`config.mk`:
```
export PLATFORM = asap7
export DESIGN_NAME = patch_reducer_scheduler
export DESIGN_NICKNAME = d
export VERILOG_FILES = /design/src/rtl/patch_reducer_scheduler.sv
export SDC_FILE = /design/constraint.sdc
export NUM_CORES = 1
export LEC_CHECK = 0
export ABC_AREA = 1
export ABC_CLOCK_PERIOD_IN_PS = 600
export BUFFER_PORTS_ARGS = -buffer_cell BUFx2_ASAP7_75t_R
export CAP_MARGIN = 10
export CORE_ASPECT_RATIO = 1.25
export CORE_MARGIN = 0.75
export CORE_UTILIZATION = 28
export CORNER = TC
export DETAILED_ROUTE_END_ITERATION = 8
export PLACE_DENSITY = 0.52
export SYNTH_ARGS = -nofsm -noshare
export SYNTH_HDL_FRONTEND = slang
export SYNTH_SLANG_ARGS = --single-unit
```
`constraint.sdc`:
```
# times in ps, capacitances in fF
create_clock -name dram_clk -period 600 [get_ports dram_clk]
set_input_delay 0 -clock dram_clk [delete_from_list [all_inputs] [get_ports dram_clk]]
set_output_delay 0 -clock dram_clk [all_outputs]
set_load 2 [all_outputs]
```
`src/rtl/patch_reducer_scheduler.sv`:
```
// Round-robin scheduler that feeds row sums into a pool of patch reducers and
// returns their results downstream in patch order, tagged with a sequence number.
module patch_reducer_scheduler #(
    parameter int N_REDUCER  = 4,
    parameter int PATCH_SIZE = 6,
    parameter int FP_SIZE    = 32
) (
    input  logic                             dram_clk,
    input  logic                             reset,
    input  logic                             patch_start,
    output logic                             patch_start_ack,
    output logic                             row_ready,
    input  logic                             row_valid,
    input  logic [FP_SIZE-1:0]               row_sum,
    output logic [N_REDUCER-1:0]             red_init,
    output logic [FP_SIZE-1:0]               red_partial_sum,
    output logic [2*N_REDUCER-1:0]           red_partial_sum_valid,
    input  logic [N_REDUCER-1:0]             red_sum_rdy,
    input  logic [N_REDUCER*FP_SIZE-1:0]     red_sum,
    output logic [N_REDUCER-1:0]             red_sum_ack,
    output logic                             sum_valid,
    output logic [FP_SIZE-1:0]               sum,
    output logic [7:0]                       sum_tag,
    input  logic                             sum_ack,
    output logic                             busy,
    output logic                             dbg_feed_state,
    output logic                             dbg_out_state,
    output logic [$clog2(N_REDUCER+1)-1:0]   dbg_occupancy
);

    localparam int IDX_W = $clog2(N_REDUCER);
    localparam int OCC_W = $clog2(N_REDUCER + 1);
    localparam int ROW_W = $clog2(PATCH_SIZE + 1);
    localparam logic [OCC_W-1:0] OCC_FULL = OCC_W'(N_REDUCER);
    localparam logic [ROW_W-1:0] ROW_LAST = ROW_W'(PATCH_SIZE - 1);

    typedef enum logic {IDLE, FEED} feed_state_t;
    typedef enum logic {OUT_WAIT, OUT_HOLD} out_state_t;

    feed_state_t feed_state, feed_next;
    out_state_t  out_state, out_next;

    logic [IDX_W-1:0] wr_idx, rd_idx;
    logic [OCC_W-1:0] occupancy;
    logic [7:0]       wr_tag, rd_tag;
    logic [ROW_W-1:0] row_cnt;

    logic alloc, accept, last_row, take, retire;
    logic [N_REDUCER-1:0]   init_d, rsa_d;
    logic [2*N_REDUCER-1:0] pv_d;

    always_ff @(posedge dram_clk or posedge reset) begin
        if (reset) begin
            feed_state <= IDLE;
            out_state  <= OUT_WAIT;
        end else begin
            feed_state <= feed_next;
            out_state  <= out_next;
        end
    end

    always_comb begin
        feed_next = feed_state;
        out_next  = out_state;
        case (feed_state)
            IDLE:    if (alloc)    feed_next = FEED;
            FEED:    if (last_row) feed_next = IDLE;
            default: feed_next = IDLE;
        endcase
        case (out_state)
            OUT_WAIT: if (take)   out_next = OUT_HOLD;
            OUT_HOLD: if (retire) out_next = OUT_WAIT;
            default:  out_next = OUT_WAIT;
        endcase
    end

    // Handshakes: a transfer happens on a rising edge where valid and ready are
    // both high; row_ready = FEED, sum_ack only counts while sum_valid is high.
    // A retire in the same cycle frees the slot, so a full pool may allocate.
    always_comb begin
        retire   = (out_state == OUT_HOLD) && sum_ack;
        alloc    = (feed_state == IDLE) && patch_start && ((occupancy < OCC_FULL) || retire);
        accept   = (feed_state == FEED) && row_valid;
        last_row = accept && (row_cnt == ROW_LAST);
        take     = (out_state == OUT_WAIT) && (occupancy != '0) && red_sum_rdy[rd_idx];
        init_d   = '0;
        init_d[wr_idx] = alloc;
        pv_d     = '0;
        pv_d[{wr_idx, 1'b0}] = accept;
        rsa_d    = '0;
        rsa_d[rd_idx] = take;
    end

    assign row_ready      = (feed_state == FEED);
    assign sum_valid      = (out_state == OUT_HOLD);
    assign busy           = (occupancy != '0) || (feed_state != IDLE);
    assign dbg_feed_state = feed_state;
    assign dbg_out_state  = out_state;
    assign dbg_occupancy  = occupancy;

    always_ff @(posedge dram_clk or posedge reset) begin
        if (reset) begin
            patch_start_ack       <= 1'b0;
            red_init              <= '0;
            red_partial_sum       <= '0;
            red_partial_sum_valid <= '0;
            red_sum_ack           <= '0;
            sum                   <= '0;
            sum_tag               <= '0;
            row_cnt               <= '0;
            wr_idx                <= '0;
            rd_idx                <= '0;
            wr_tag                <= '0;
            rd_tag                <= '0;
            occupancy             <= '0;
        end else begin
            patch_start_ack       <= alloc;
            red_init              <= init_d;
            red_partial_sum_valid <= pv_d;
            red_sum_ack           <= rsa_d;
            if (accept)
                red_partial_sum <= row_sum;
            if (alloc)
                row_cnt <= '0;
            else if (accept)
                row_cnt <= row_cnt + ROW_W'(1);
            if (last_row) begin
                wr_idx <= wr_idx + IDX_W'(1);
                wr_tag <= wr_tag + 8'd1;
            end
            if (take) begin
                sum     <= red_sum[rd_idx*FP_SIZE +: FP_SIZE];
                sum_tag <= rd_tag;
            end
            if (retire) begin
                rd_idx <= rd_idx + IDX_W'(1);
                rd_tag <= rd_tag + 8'd1;
            end
            case ({alloc, retire})
                2'b10:   occupancy <= occupancy + OCC_W'(1);
                2'b01:   occupancy <= occupancy - OCC_W'(1);
                default: occupancy <= occupancy;
            endcase
        end
    end

endmodule

```
==> flow_summary.yaml, run 1 <==
clocking:
  numCtsBuffers: 9
  ctsResizeCount: 0
  tritoncts: "done"
  cts_max_level: 3
  cts_sinks: 105
  path_clk_slew_ps: 35
  insertion_delay_ps: 72
  cts_root_buf: "BUFx4"
  cts_buffer_depth: 2
pwr:
  leakage_nw: 97.2
  power_mw: 1.40
  pwr_density_cell_mw_per_mm2: 9990
  vdd_drop_max_mv: 2.79
placement:
  io_buffer_count: 261
  place_area_um2: 116
  dp_hpwl_um: 1770
  gp_congestion: 0.553
yosys:
  synthTopCellsByCount: "NAND2x1, INVx1, DFFASRHQNx1"
  netlist_area_um2: 91.2
  yosysUniqueCellTypes: 24
  synth_warnings: 1
  yosysTopAreaCellShare_pct: 43.7
  yosysTopAreaCell: "DFFASRHQNx1"
  syn_inst: 696
  syn_avg_cell_area_um2: 0.131
  yosysMostFrequentCell: "NAND2x1"
  yosys-top-cells-area: "DFFASRHQNx1, NAND2x1, AO21x1"
  async_reset_ff_share_pct: 100
  seq_area_frac_synth_pct: 43.7
  dominantRegCellSynth: "DFFASRHQNx1"
  synth_seq_cells: 105
critical_path:
  regToRegStartpoint: "rd_idx[0]"
  startpoint: "rd_idx[0]"
  crit_type: "flop to flop"
  critPathLaunchType: "flop"
  crit_required_ps: 652
  cp-end-kind: "flop"
  cp.arrival_ps: 490
  crit_end: "sum[16]"
  r2r_setup_slack_ps: 163
  path_max_fanout: 36
  worstRegToRegCells: 11
  rr_endpoint: "sum[16]"
global_route:
  grt_max_degree: 70
  grt_pass1_wl_um: 3830
  track_usage_pct: 7.90
  grt_pass1_vias: 7884
  grt_overflow_total: 0
floorplanning:
  die_x_um: 17.6
  ios: 266
  die_area_um2: 382
  start_util_pct: 28.4
  coreArea_um2: 322
  fp.dieH_um: 21.7
  rows: 74
sta:
  fmax_mhz: 2290
  slew_headroom_pct: 18.0
  final_max_slew_viol_count: 0
  tightest_slew_ps: 262
  finalSetupTns_ps: 0
  timing.hold.ws_ps: 3.40
  grt_setup_unrepaired: "false"
  hold_viol: 0
  final-setup-viol-count: 0
  finClkSkew_ps: 7.47
  period_needed_ps: 437
  min_period_over_period_pct: 72.9
outcome:
  outcome: "finished clean"
min_path:
  min_path_cells: 7
  hp-class: "primary input to flop"
final_layout:
  syn_to_final_growth_pct: 53.9
  nets: 1514
  drive_above_1_share_pct: 45.7
  num_antenna_cells: 0
  fin_util_pct: 43.6
  design_area_um2: 140
  fillers: 1796
routing:
  vias_per_cell: 5.44
  avgRoutedWirePerCell_um: 1.68
  wirelength_um: 2510
  drtIter0Drc: 74
  drc: 0
  wl_m4_um: 264
  vias: 8145
  dr_wl_m3_um: 1250
  final_antenna_net_count: 0
  dr.pass1.iters: 3
  routedLengthm2_um: 876
run:
  max-cap-violations: 0
==> per-layer routing <==
layer | part of all wire, % | vias up | track usage [%]
M1 | - | 3332 | -
M2 | 35 | 4242 | 16.1
M3 | 50 | 427 | 16.4
M4 | 11 | 144 | 3.08
M5 | 4.7 | 0 | 2.88
M6 | 0 | 0 | 0
M7 | 0 | - | 0
==> registers in the layout, indices dropped and copies added (netlist names) <==
name and cells:
row_cnt 3, dbg_occupancy 3, dbg_feed_state 1, sum_tag 8
rd_tag 8, red_sum_ack 4, patch_start_ack 1, red_partial_sum_valid 4
red_partial_sum 32, dbg_out_state 1, sum 32, wr_idx 2
rd_idx 2, red_init 4
==> cell families (layout without fill, tap and decap cells) <==
kind of cell / count (synthesis) / in the layout / share of synthesized area, %
other: 2 / 109 / 0.0960
xor gates and xnor gates: 11 / 11 / 1.94
and+or+nand+nor: 269 / 269 / 26.3
AOI/OAI and AO/OA: 153 / 153 / 18.4
buffers and inverters: 156 / 703 / 9.61
DFF: 105 / 105 / 43.7
==> critical path, cell delays in order, from the launching register on <==
cell	delay, ps
DFFASRHQNx1	78
BUFx3	65
NOR2x1	31
BUFx3	78
AOI22x1	29
BUFx2	29
NAND2x1	10
BUFx2	20
NAND2x1	8
BUFx2	23
NAND2x1	11
BUFx2	19
==> metrics by stage <==
stage | setup WS (ps) | instances
after detailed placement | 228 | 1178
after global routing | 141 | 1498
after global placement | 229 | 1178
final | 163 | 1498
after CTS | 170 | 1436
after floorplan | 316 | 803
==> power breakdown <==
part / switching [mW] / total (mW) / internal [mW]
combinational: 0.511 / 0.918 / 0.407
clock: 0.0804 / 0.116 / 0.0351
sequential: 0.0519 / 0.367 / 0.315
total: 0.643 / 1.40 / 0.758
==> timing repair <==
item                                   CTS  global route
endpoints found under the hold margin  139           108
hold buffers                           242            62
setup buffers                            0             0
==> cell type report <==
| class | instances | area (µm²) | share of cell area, % |
|---|---|---|---|
| inverter | 111 | 4.93 | 3.51 |
| tap | 148 | 4.32 | 3.08 |
| tie | 109 | 4.77 | 3.40 |
| clock buffer | 9 | 0.919 | 0.655 |
| multi-input combinational | 433 | 42.5 | 30.3 |
| clock inverter | 7 | 0.919 | 0.655 |
| sequential | 105 | 39.8 | 28.4 |
| timing repair buffer | 576 | 42.2 | 30.0 |
==> layout by cell type, fill, tap and decap left out, drive strengths merged, types with 4 or more instances in the layout <==
cell type	n
TIELO	4
DFFASRHQN	105
XOR2	11
OR3	4
NOR2	42
BUF	585
INV	117
TIEHI	105
NAND2	197
AO21	70
OAI21	45
AOI21	5
AND2	6
AOI22	33
AND3	16
==> worst min-delay path by stage <==
stage	start	endpoint	slack, ps
after floorplan	row_sum[0]	red_partial_sum[0]	8
after global placement	row_sum[31]	red_partial_sum[31]	25
after detailed placement	row_sum[23]	red_partial_sum[23]	25
after CTS	red_sum[69]	sum[5]	-36
after global routing	red_sum_rdy[3]	sum[6]	3
final	red_sum_rdy[0]	sum[6]	3
No activity file was read; power rests on OpenSTA's default activity.
==> run 2: changes to the inputs <==
ABC_CLOCK_PERIOD_IN_PS = 390   (was 600)
PLACE_DENSITY = 0.54   (was 0.52)
clock period = 390 ps   (was 600 ps; I/O delays follow)
==> flow_summary.yaml, run 2 (synthesis results as in run 1) <==
routing:
  avgRoutedWirePerCell_um: 1.66
  final_antenna_net_count: 0
  vias_per_cell: 5.46
  wirelength_um: 2490
  vias: 8168
  dr.pass1.iters: 4
  drtIter0Drc: 88
  drc: 0
placement:
  dpl_worst_slack_ps: 76.2
  dp_cells: 1182
  io_buffer_count: 261
  dp_hpwl_um: 1780
  place_area_um2: 117
  gp_congestion: 0.549
critical_path:
  r2r_setup_slack_ps: 33
  path_buf_inv: 5
  critPathLaunchType: "flop"
  crit_chain: "INVx4 -> NOR2x1 -> BUFx3 -> AOI22x1 -> BUFx2 -> NAND2x1 -> BUFx2 -> NAND2x1 -> BUFx2 -> NAND2x1"
  crit_required_ps: 440
  crit_type: "flop to flop"
  critPathTopFamily: "buffers and inverters"
  cp-end-kind: "flop"
  path_max_fanout: 33
  cp.arrival_ps: 407
  slowest_delay_ps: 73
  slowest_stage: "DFFASRHQNx1"
pwr:
  internal_power_mw: 1.19
  p_sw_mw: 0.976
  pwr_density_cell_mw_per_mm2: 15400
  sw_frac_of_total_pct: 45.1
  leakage_nw: 97.8
  pwr-share-clk_pct: 8.6
  vdd_drop_max_mv: 4.96
  p_comb_share_pct: 65.3
  seq_power_share_pct: 26.1
global_route:
  grt_pass1_wl_um: 3850
  grt_max_degree: 63
  grt_overflow_total: 0
  track_usage_pct: 7.89
  grt_pass1_vias: 8087
floorplanning:
  die_x_um: 17.6
  fp.dieH_um: 21.7
  ios: 266
  coreArea_um2: 322
  start_util_pct: 28.4
  rows: 74
  die_area_um2: 382
clocking:
  cts_sinks: 105
  cts_buffer_depth: 2
  post_cts.repair.setup_buffers: 0
  cts_root_buf: "BUFx4"
  cts_max_level: 3
  insertion_delay_ps: 69
  tritoncts: "done"
  numCtsBuffers: 9
  path_clk_slew_ps: 31
final_layout:
  mostFrequentLayoutCell: "BUFx2"
  fin_cells: 1497
  drive_above_1_share_pct: 45.7
  reg_top3: "red_partial_sum x32, sum x32"
  fillers: 1751
  design_area_um2: 141
  fin_util_pct: 43.8
  most-common-layout-cells: "BUFx2, NAND2x1, INVx1, DFFASRHQNx1, TIEHIx1"
  nets: 1513
  num_antenna_cells: 0
  multi_input_area_um2: 42.5
  regArea_um2: 39.8
  syn_to_final_growth_pct: 54.4
sta:
  hold_viol: 0
  finClkSkew_ps: 5.90
  finalSetupTns_ps: 0
  grt_setup_unrepaired: "false"
  final-setup-viol-count: 0
  min_period_over_period_pct: 91.6
  final_max_slew_viol_count: 0
  slew_headroom_pct: 38.5
  tightest_slew_ps: 197
  fin_ws_ps: 32.8
  period_needed_ps: 357
  fmax_mhz: 2800
run:
  max-cap-violations: 0
min_path:
  hp-class: "primary input to asynchronous set/reset pin"
outcome:
  outcome: "finished clean"
run 2: cell count changes in the layout (fill, tap and decap cells not counted), sizes merged:
cell  delta
INV      -5
BUF      +4
run 2: metrics by stage:
| step | power (mW) | hold slack (ps) |
|---|---|---|
| global route | 2.27 | 1.39 |
| global placement | 1.77 | 24.6 |
| floorplan | 1.54 | 7.90 |
| finish | 2.16 | 1.49 |
| CTS | 2.16 | -32.8 |
| detailed placement | 1.77 | 25.0 |
run 2: power groups by stage:
stage / Combinational, mW / Clock [mW] / Sequential (mW)
6_report: 1.41 / 0.186 / 0.565
5_1_grt: 1.49 / 0.203 / 0.574
4_1_cts: 1.40 / 0.194 / 0.566
3_5_place_dp: 1.19 / 0 / 0.577
3_3_place_gp: 1.19 / 0 / 0.575
2_1_floorplan: 0.973 / 0 / 0.563
run 2: worst reg2reg max path, stage delays in order (launching register included):
cell and delay, ps:
DFFASRHQNx1 73, INVx4 28, NOR2x1 24, BUFx3 70, AOI22x1 46, BUFx2 27, NAND2x1 10, BUFx2 20
NAND2x1 8, BUFx2 22, NAND2x1 11
run 2: final timing paths:
check | startpoint | endpoint | cells past startpoint
min in group dram_clk | red_sum[6] | sum[6] | 7
max in group asynchronous | reset | rd_idx[0] | 5
setup reg to reg | rd_idx[0] | sum[14] | 10
hold / removal | reset | dbg_feed_state | 4
setup / recovery | rd_idx[0] | sum[14] | 10
hold reg to reg | rd_tag[5] | rd_tag[5] | 1
run 2: cell type report:
type	instances	area share [%]
clock buffers	14	1.15
clock inverters	2	0.300
inverters	111	3.50
multi-input cells	433	30.2
flip-flops and latches	105	28.3
well taps	148	3.07
tie cells	109	3.39
repair buffers	575	30.1
run 2: layer usage:
metal | part of all wire [%] | GRT usage [%] | routed length [µm] | up-vias
M1 | - | - | - | 3330
M2 | 35 | 16.1 | 879 | 4269
M3 | 50 | 16.7 | 1240 | 445
M4 | 11 | 2.98 | 267 | 124
M5 | 4.2 | 2.61 | 105 | 0
M6 | 0 | 0 | 0 | 0
M7 | 0 | 0 | 0 | -
run 2: what timing repair did:
item	4_1_cts	5_1_grt
hold endpoints to repair	140	108
hold buffers	242	57
gates resized for setup	0	0
==> run 3: changes to the inputs <==
ABC_AREA = default   (was 1)
ABC_CLOCK_PERIOD_IN_PS = 455   (was 390)
CTS_CLUSTER_DIAMETER = 30   (was default)
PLACE_DENSITY = 0.53   (was 0.54)
clock period = 455 ps   (was 390 ps; I/O delays follow)
==> flow_summary.yaml, run 3 <==
clocking:
  cts_max_level: 3
  numCtsBuffers: 9
  cts_root_buf: "BUFx4"
  path_clk_slew_ps: 35
  cts_buffer_depth: 2
  tritoncts: "done"
  insertion_delay_ps: 71
  cts_sinks: 105
routing:
  dr.pass1.iters: 4
  drc: 0
  vias_per_cell: 5.84
  final_antenna_net_count: 0
  avgRoutedWirePerCell_um: 1.76
  drtIter0Drc: 168
  vias: 8253
  wirelength_um: 2480
critical_path:
  slowest_stage: "BUFx3"
  path_max_fanout: 67
  startpoint: "rd_idx[1]"
  crit_end: "sum[6]"
  crit_path_frequent_cell: "BUFx2"
  cp.arrival_ps: 441
  cp-end-kind: "flop"
  slowest_delay_ps: 82
  r2r_setup_slack_ps: 69
  crit_type: "flop to flop"
  regToRegStartpoint: "rd_idx[1]"
  crit_chain: "BUFx3 -> NAND2x1 -> OA211x2 -> BUFx2 -> OR5x1 -> BUFx2 -> OAI21x1 -> BUFx2"
  rr_endpoint: "sum[6]"
  worstRegToRegCells: 8
  critPathLaunchType: "flop"
  crit_required_ps: 509
yosys:
  synth_seq_cells: 105
  async_reset_ff_share_pct: 100
  dominantRegCellSynth: "DFFASRHQNx1"
  yosys-top-cells-area: "DFFASRHQNx1, OA211x2, INVx1"
  syn_avg_cell_area_um2: 0.130
  yosysTopAreaCell: "DFFASRHQNx1"
  syn_inst: 674
  netlist_area_um2: 87.9
  synthTopCellsByCount: "INVx1, DFFASRHQNx1, NAND2x1"
  yosysTopAreaCellShare_pct: 45.3
  yosysUniqueCellTypes: 27
  synth_warnings: 1
  yosysMostFrequentCell: "INVx1"
  seq_area_frac_synth_pct: 45.3
global_route:
  grt_max_degree: 68
  track_usage_pct: 7.99
  grt_overflow_total: 0
  grt_pass1_wl_um: 3820
  grt_pass1_vias: 7724
floorplanning:
  die_area_um2: 370
  coreArea_um2: 312
  rows: 73
  ios: 266
  die_x_um: 17.3
  fp.dieH_um: 21.3
  start_util_pct: 28.2
sta:
  final_max_slew_viol_count: 0
  period_needed_ps: 386
  timing.hold.ws_ps: 2.41
  grt_setup_unrepaired: "false"
  tightest_slew_ps: 229
  fmax_mhz: 2590
  hold_viol: 0
  finClkSkew_ps: 5.55
  min_period_over_period_pct: 84.9
  finalSetupTns_ps: 0
  slew_headroom_pct: 28.5
  final-setup-viol-count: 0
min_path:
  hp-class: "primary input to flop"
final_layout:
  fin_util_pct: 42.8
  syn_to_final_growth_pct: 51.9
  nets: 1431
  design_area_um2: 134
  most-common-layout-cells: "BUFx2, INVx1, DFFASRHQNx1, TIEHIx1, NAND2x1"
  fillers: 1650
  reg_top3: "red_partial_sum x32, sum x32"
  num_antenna_cells: 0
  drive_above_1_share_pct: 53.2
  mostFrequentLayoutCell: "BUFx2"
run:
  max-cap-violations: 0
placement:
  dp_hpwl_um: 1760
  place_area_um2: 112
  io_buffer_count: 261
  gp_congestion: 0.543
pwr:
  pwr_density_cell_mw_per_mm2: 13700
  vdd_drop_max_mv: 3.99
  leakage_nw: 92.8
  power_mw: 1.83
outcome:
  outcome: "finished clean"
run 3: changes by cell type after synthesis, sizes merged, moves of 12 or more:
cell,before,now
OA21,0,40
XNOR2,0,16
NOR2,42,3
OR3,4,36
OAI21,45,33
AO21,70,4
NAND2,197,70
INV,111,171
AOI22,33,0
OA211,0,65
OR5,0,34
run 3: worst min path at each step:
| stage | startpoint | endpoint | depth (start not counted) |
|---|---|---|---|
| global placement | reset | red_partial_sum[10] | 2 |
| CTS | red_sum[124] | sum[28] | 5 |
| finish | patch_start | dbg_occupancy[2] | 5 |
| detailed placement | reset | red_partial_sum[10] | 2 |
| global route | row_sum[0] | red_partial_sum[0] | 5 |
| floorplan | sum_ack | dbg_out_state | 2 |
run 3: cells by family after synthesis:
logic type,count (synthesis),share of synthesized area [%]
other,2,0.0995
AO/OA/AOI/OAI,147,18.9
buffers and inverters,226,13.6
AND/OR/NAND/NOR,178,19.2
XOR/XNOR,16,2.92
flip-flops,105,45.3
run 3: what timing repair did:
item,CTS,global route
hold buffers,233,21
setup buffers,0,0
gates resized for setup,0,0
endpoints found under the hold margin,135,6
run 3: power by group:
part	switching (mW)	leakage [nW]	internal (mW)	total, mW
combinational	0.552	72.1	0.594	1.15
clock	0.108	2.17	0.0483	0.156
sequential	0.0825	18.6	0.448	0.531
run 3: metrics by stage:
step / setup slack (ps) / instances
5_1_grt: 68.7 / 1413
3_5_place_dp: 119 / 1143
3_3_place_gp: 120 / 1143
4_1_cts: 82.9 / 1392
2_1_floorplan: 176 / 781
6_report: 68.7 / 1413
run 3: final cells by class:
cell class / count / area, µm² / area share (%)
Tie cell: 109 / 4.77 / 3.57
Clock buffer: 9 / 0.919 / 0.688
Tap cell: 146 / 4.26 / 3.19
Clock inverter: 7 / 1.63 / 1.22
Timing Repair Buffer: 525 / 38.5 / 28.9
Inverter: 171 / 7.55 / 5.66
Sequential cell: 105 / 39.8 / 29.8
Multi-Input combinational cell: 341 / 36.1 / 27.0
run 3: metal layers:
metal | wire, µm | track usage (%)
M2 | 890 | 16.9
M3 | 1180 | 16.0
M4 | 299 | 3.60
M5 | 113 | 2.73
M6 | 0 | 0
M7 | 0 | 0
run 3: critical path: cells and delay by family (launching register included):
| kind | cells | cell delay, ps |
|---|---|---|
| flops | 1 | 78 |
| simple gates | 2 | 63 |
| compound gates | 2 | 48 |
| buf+inv | 4 | 146 |
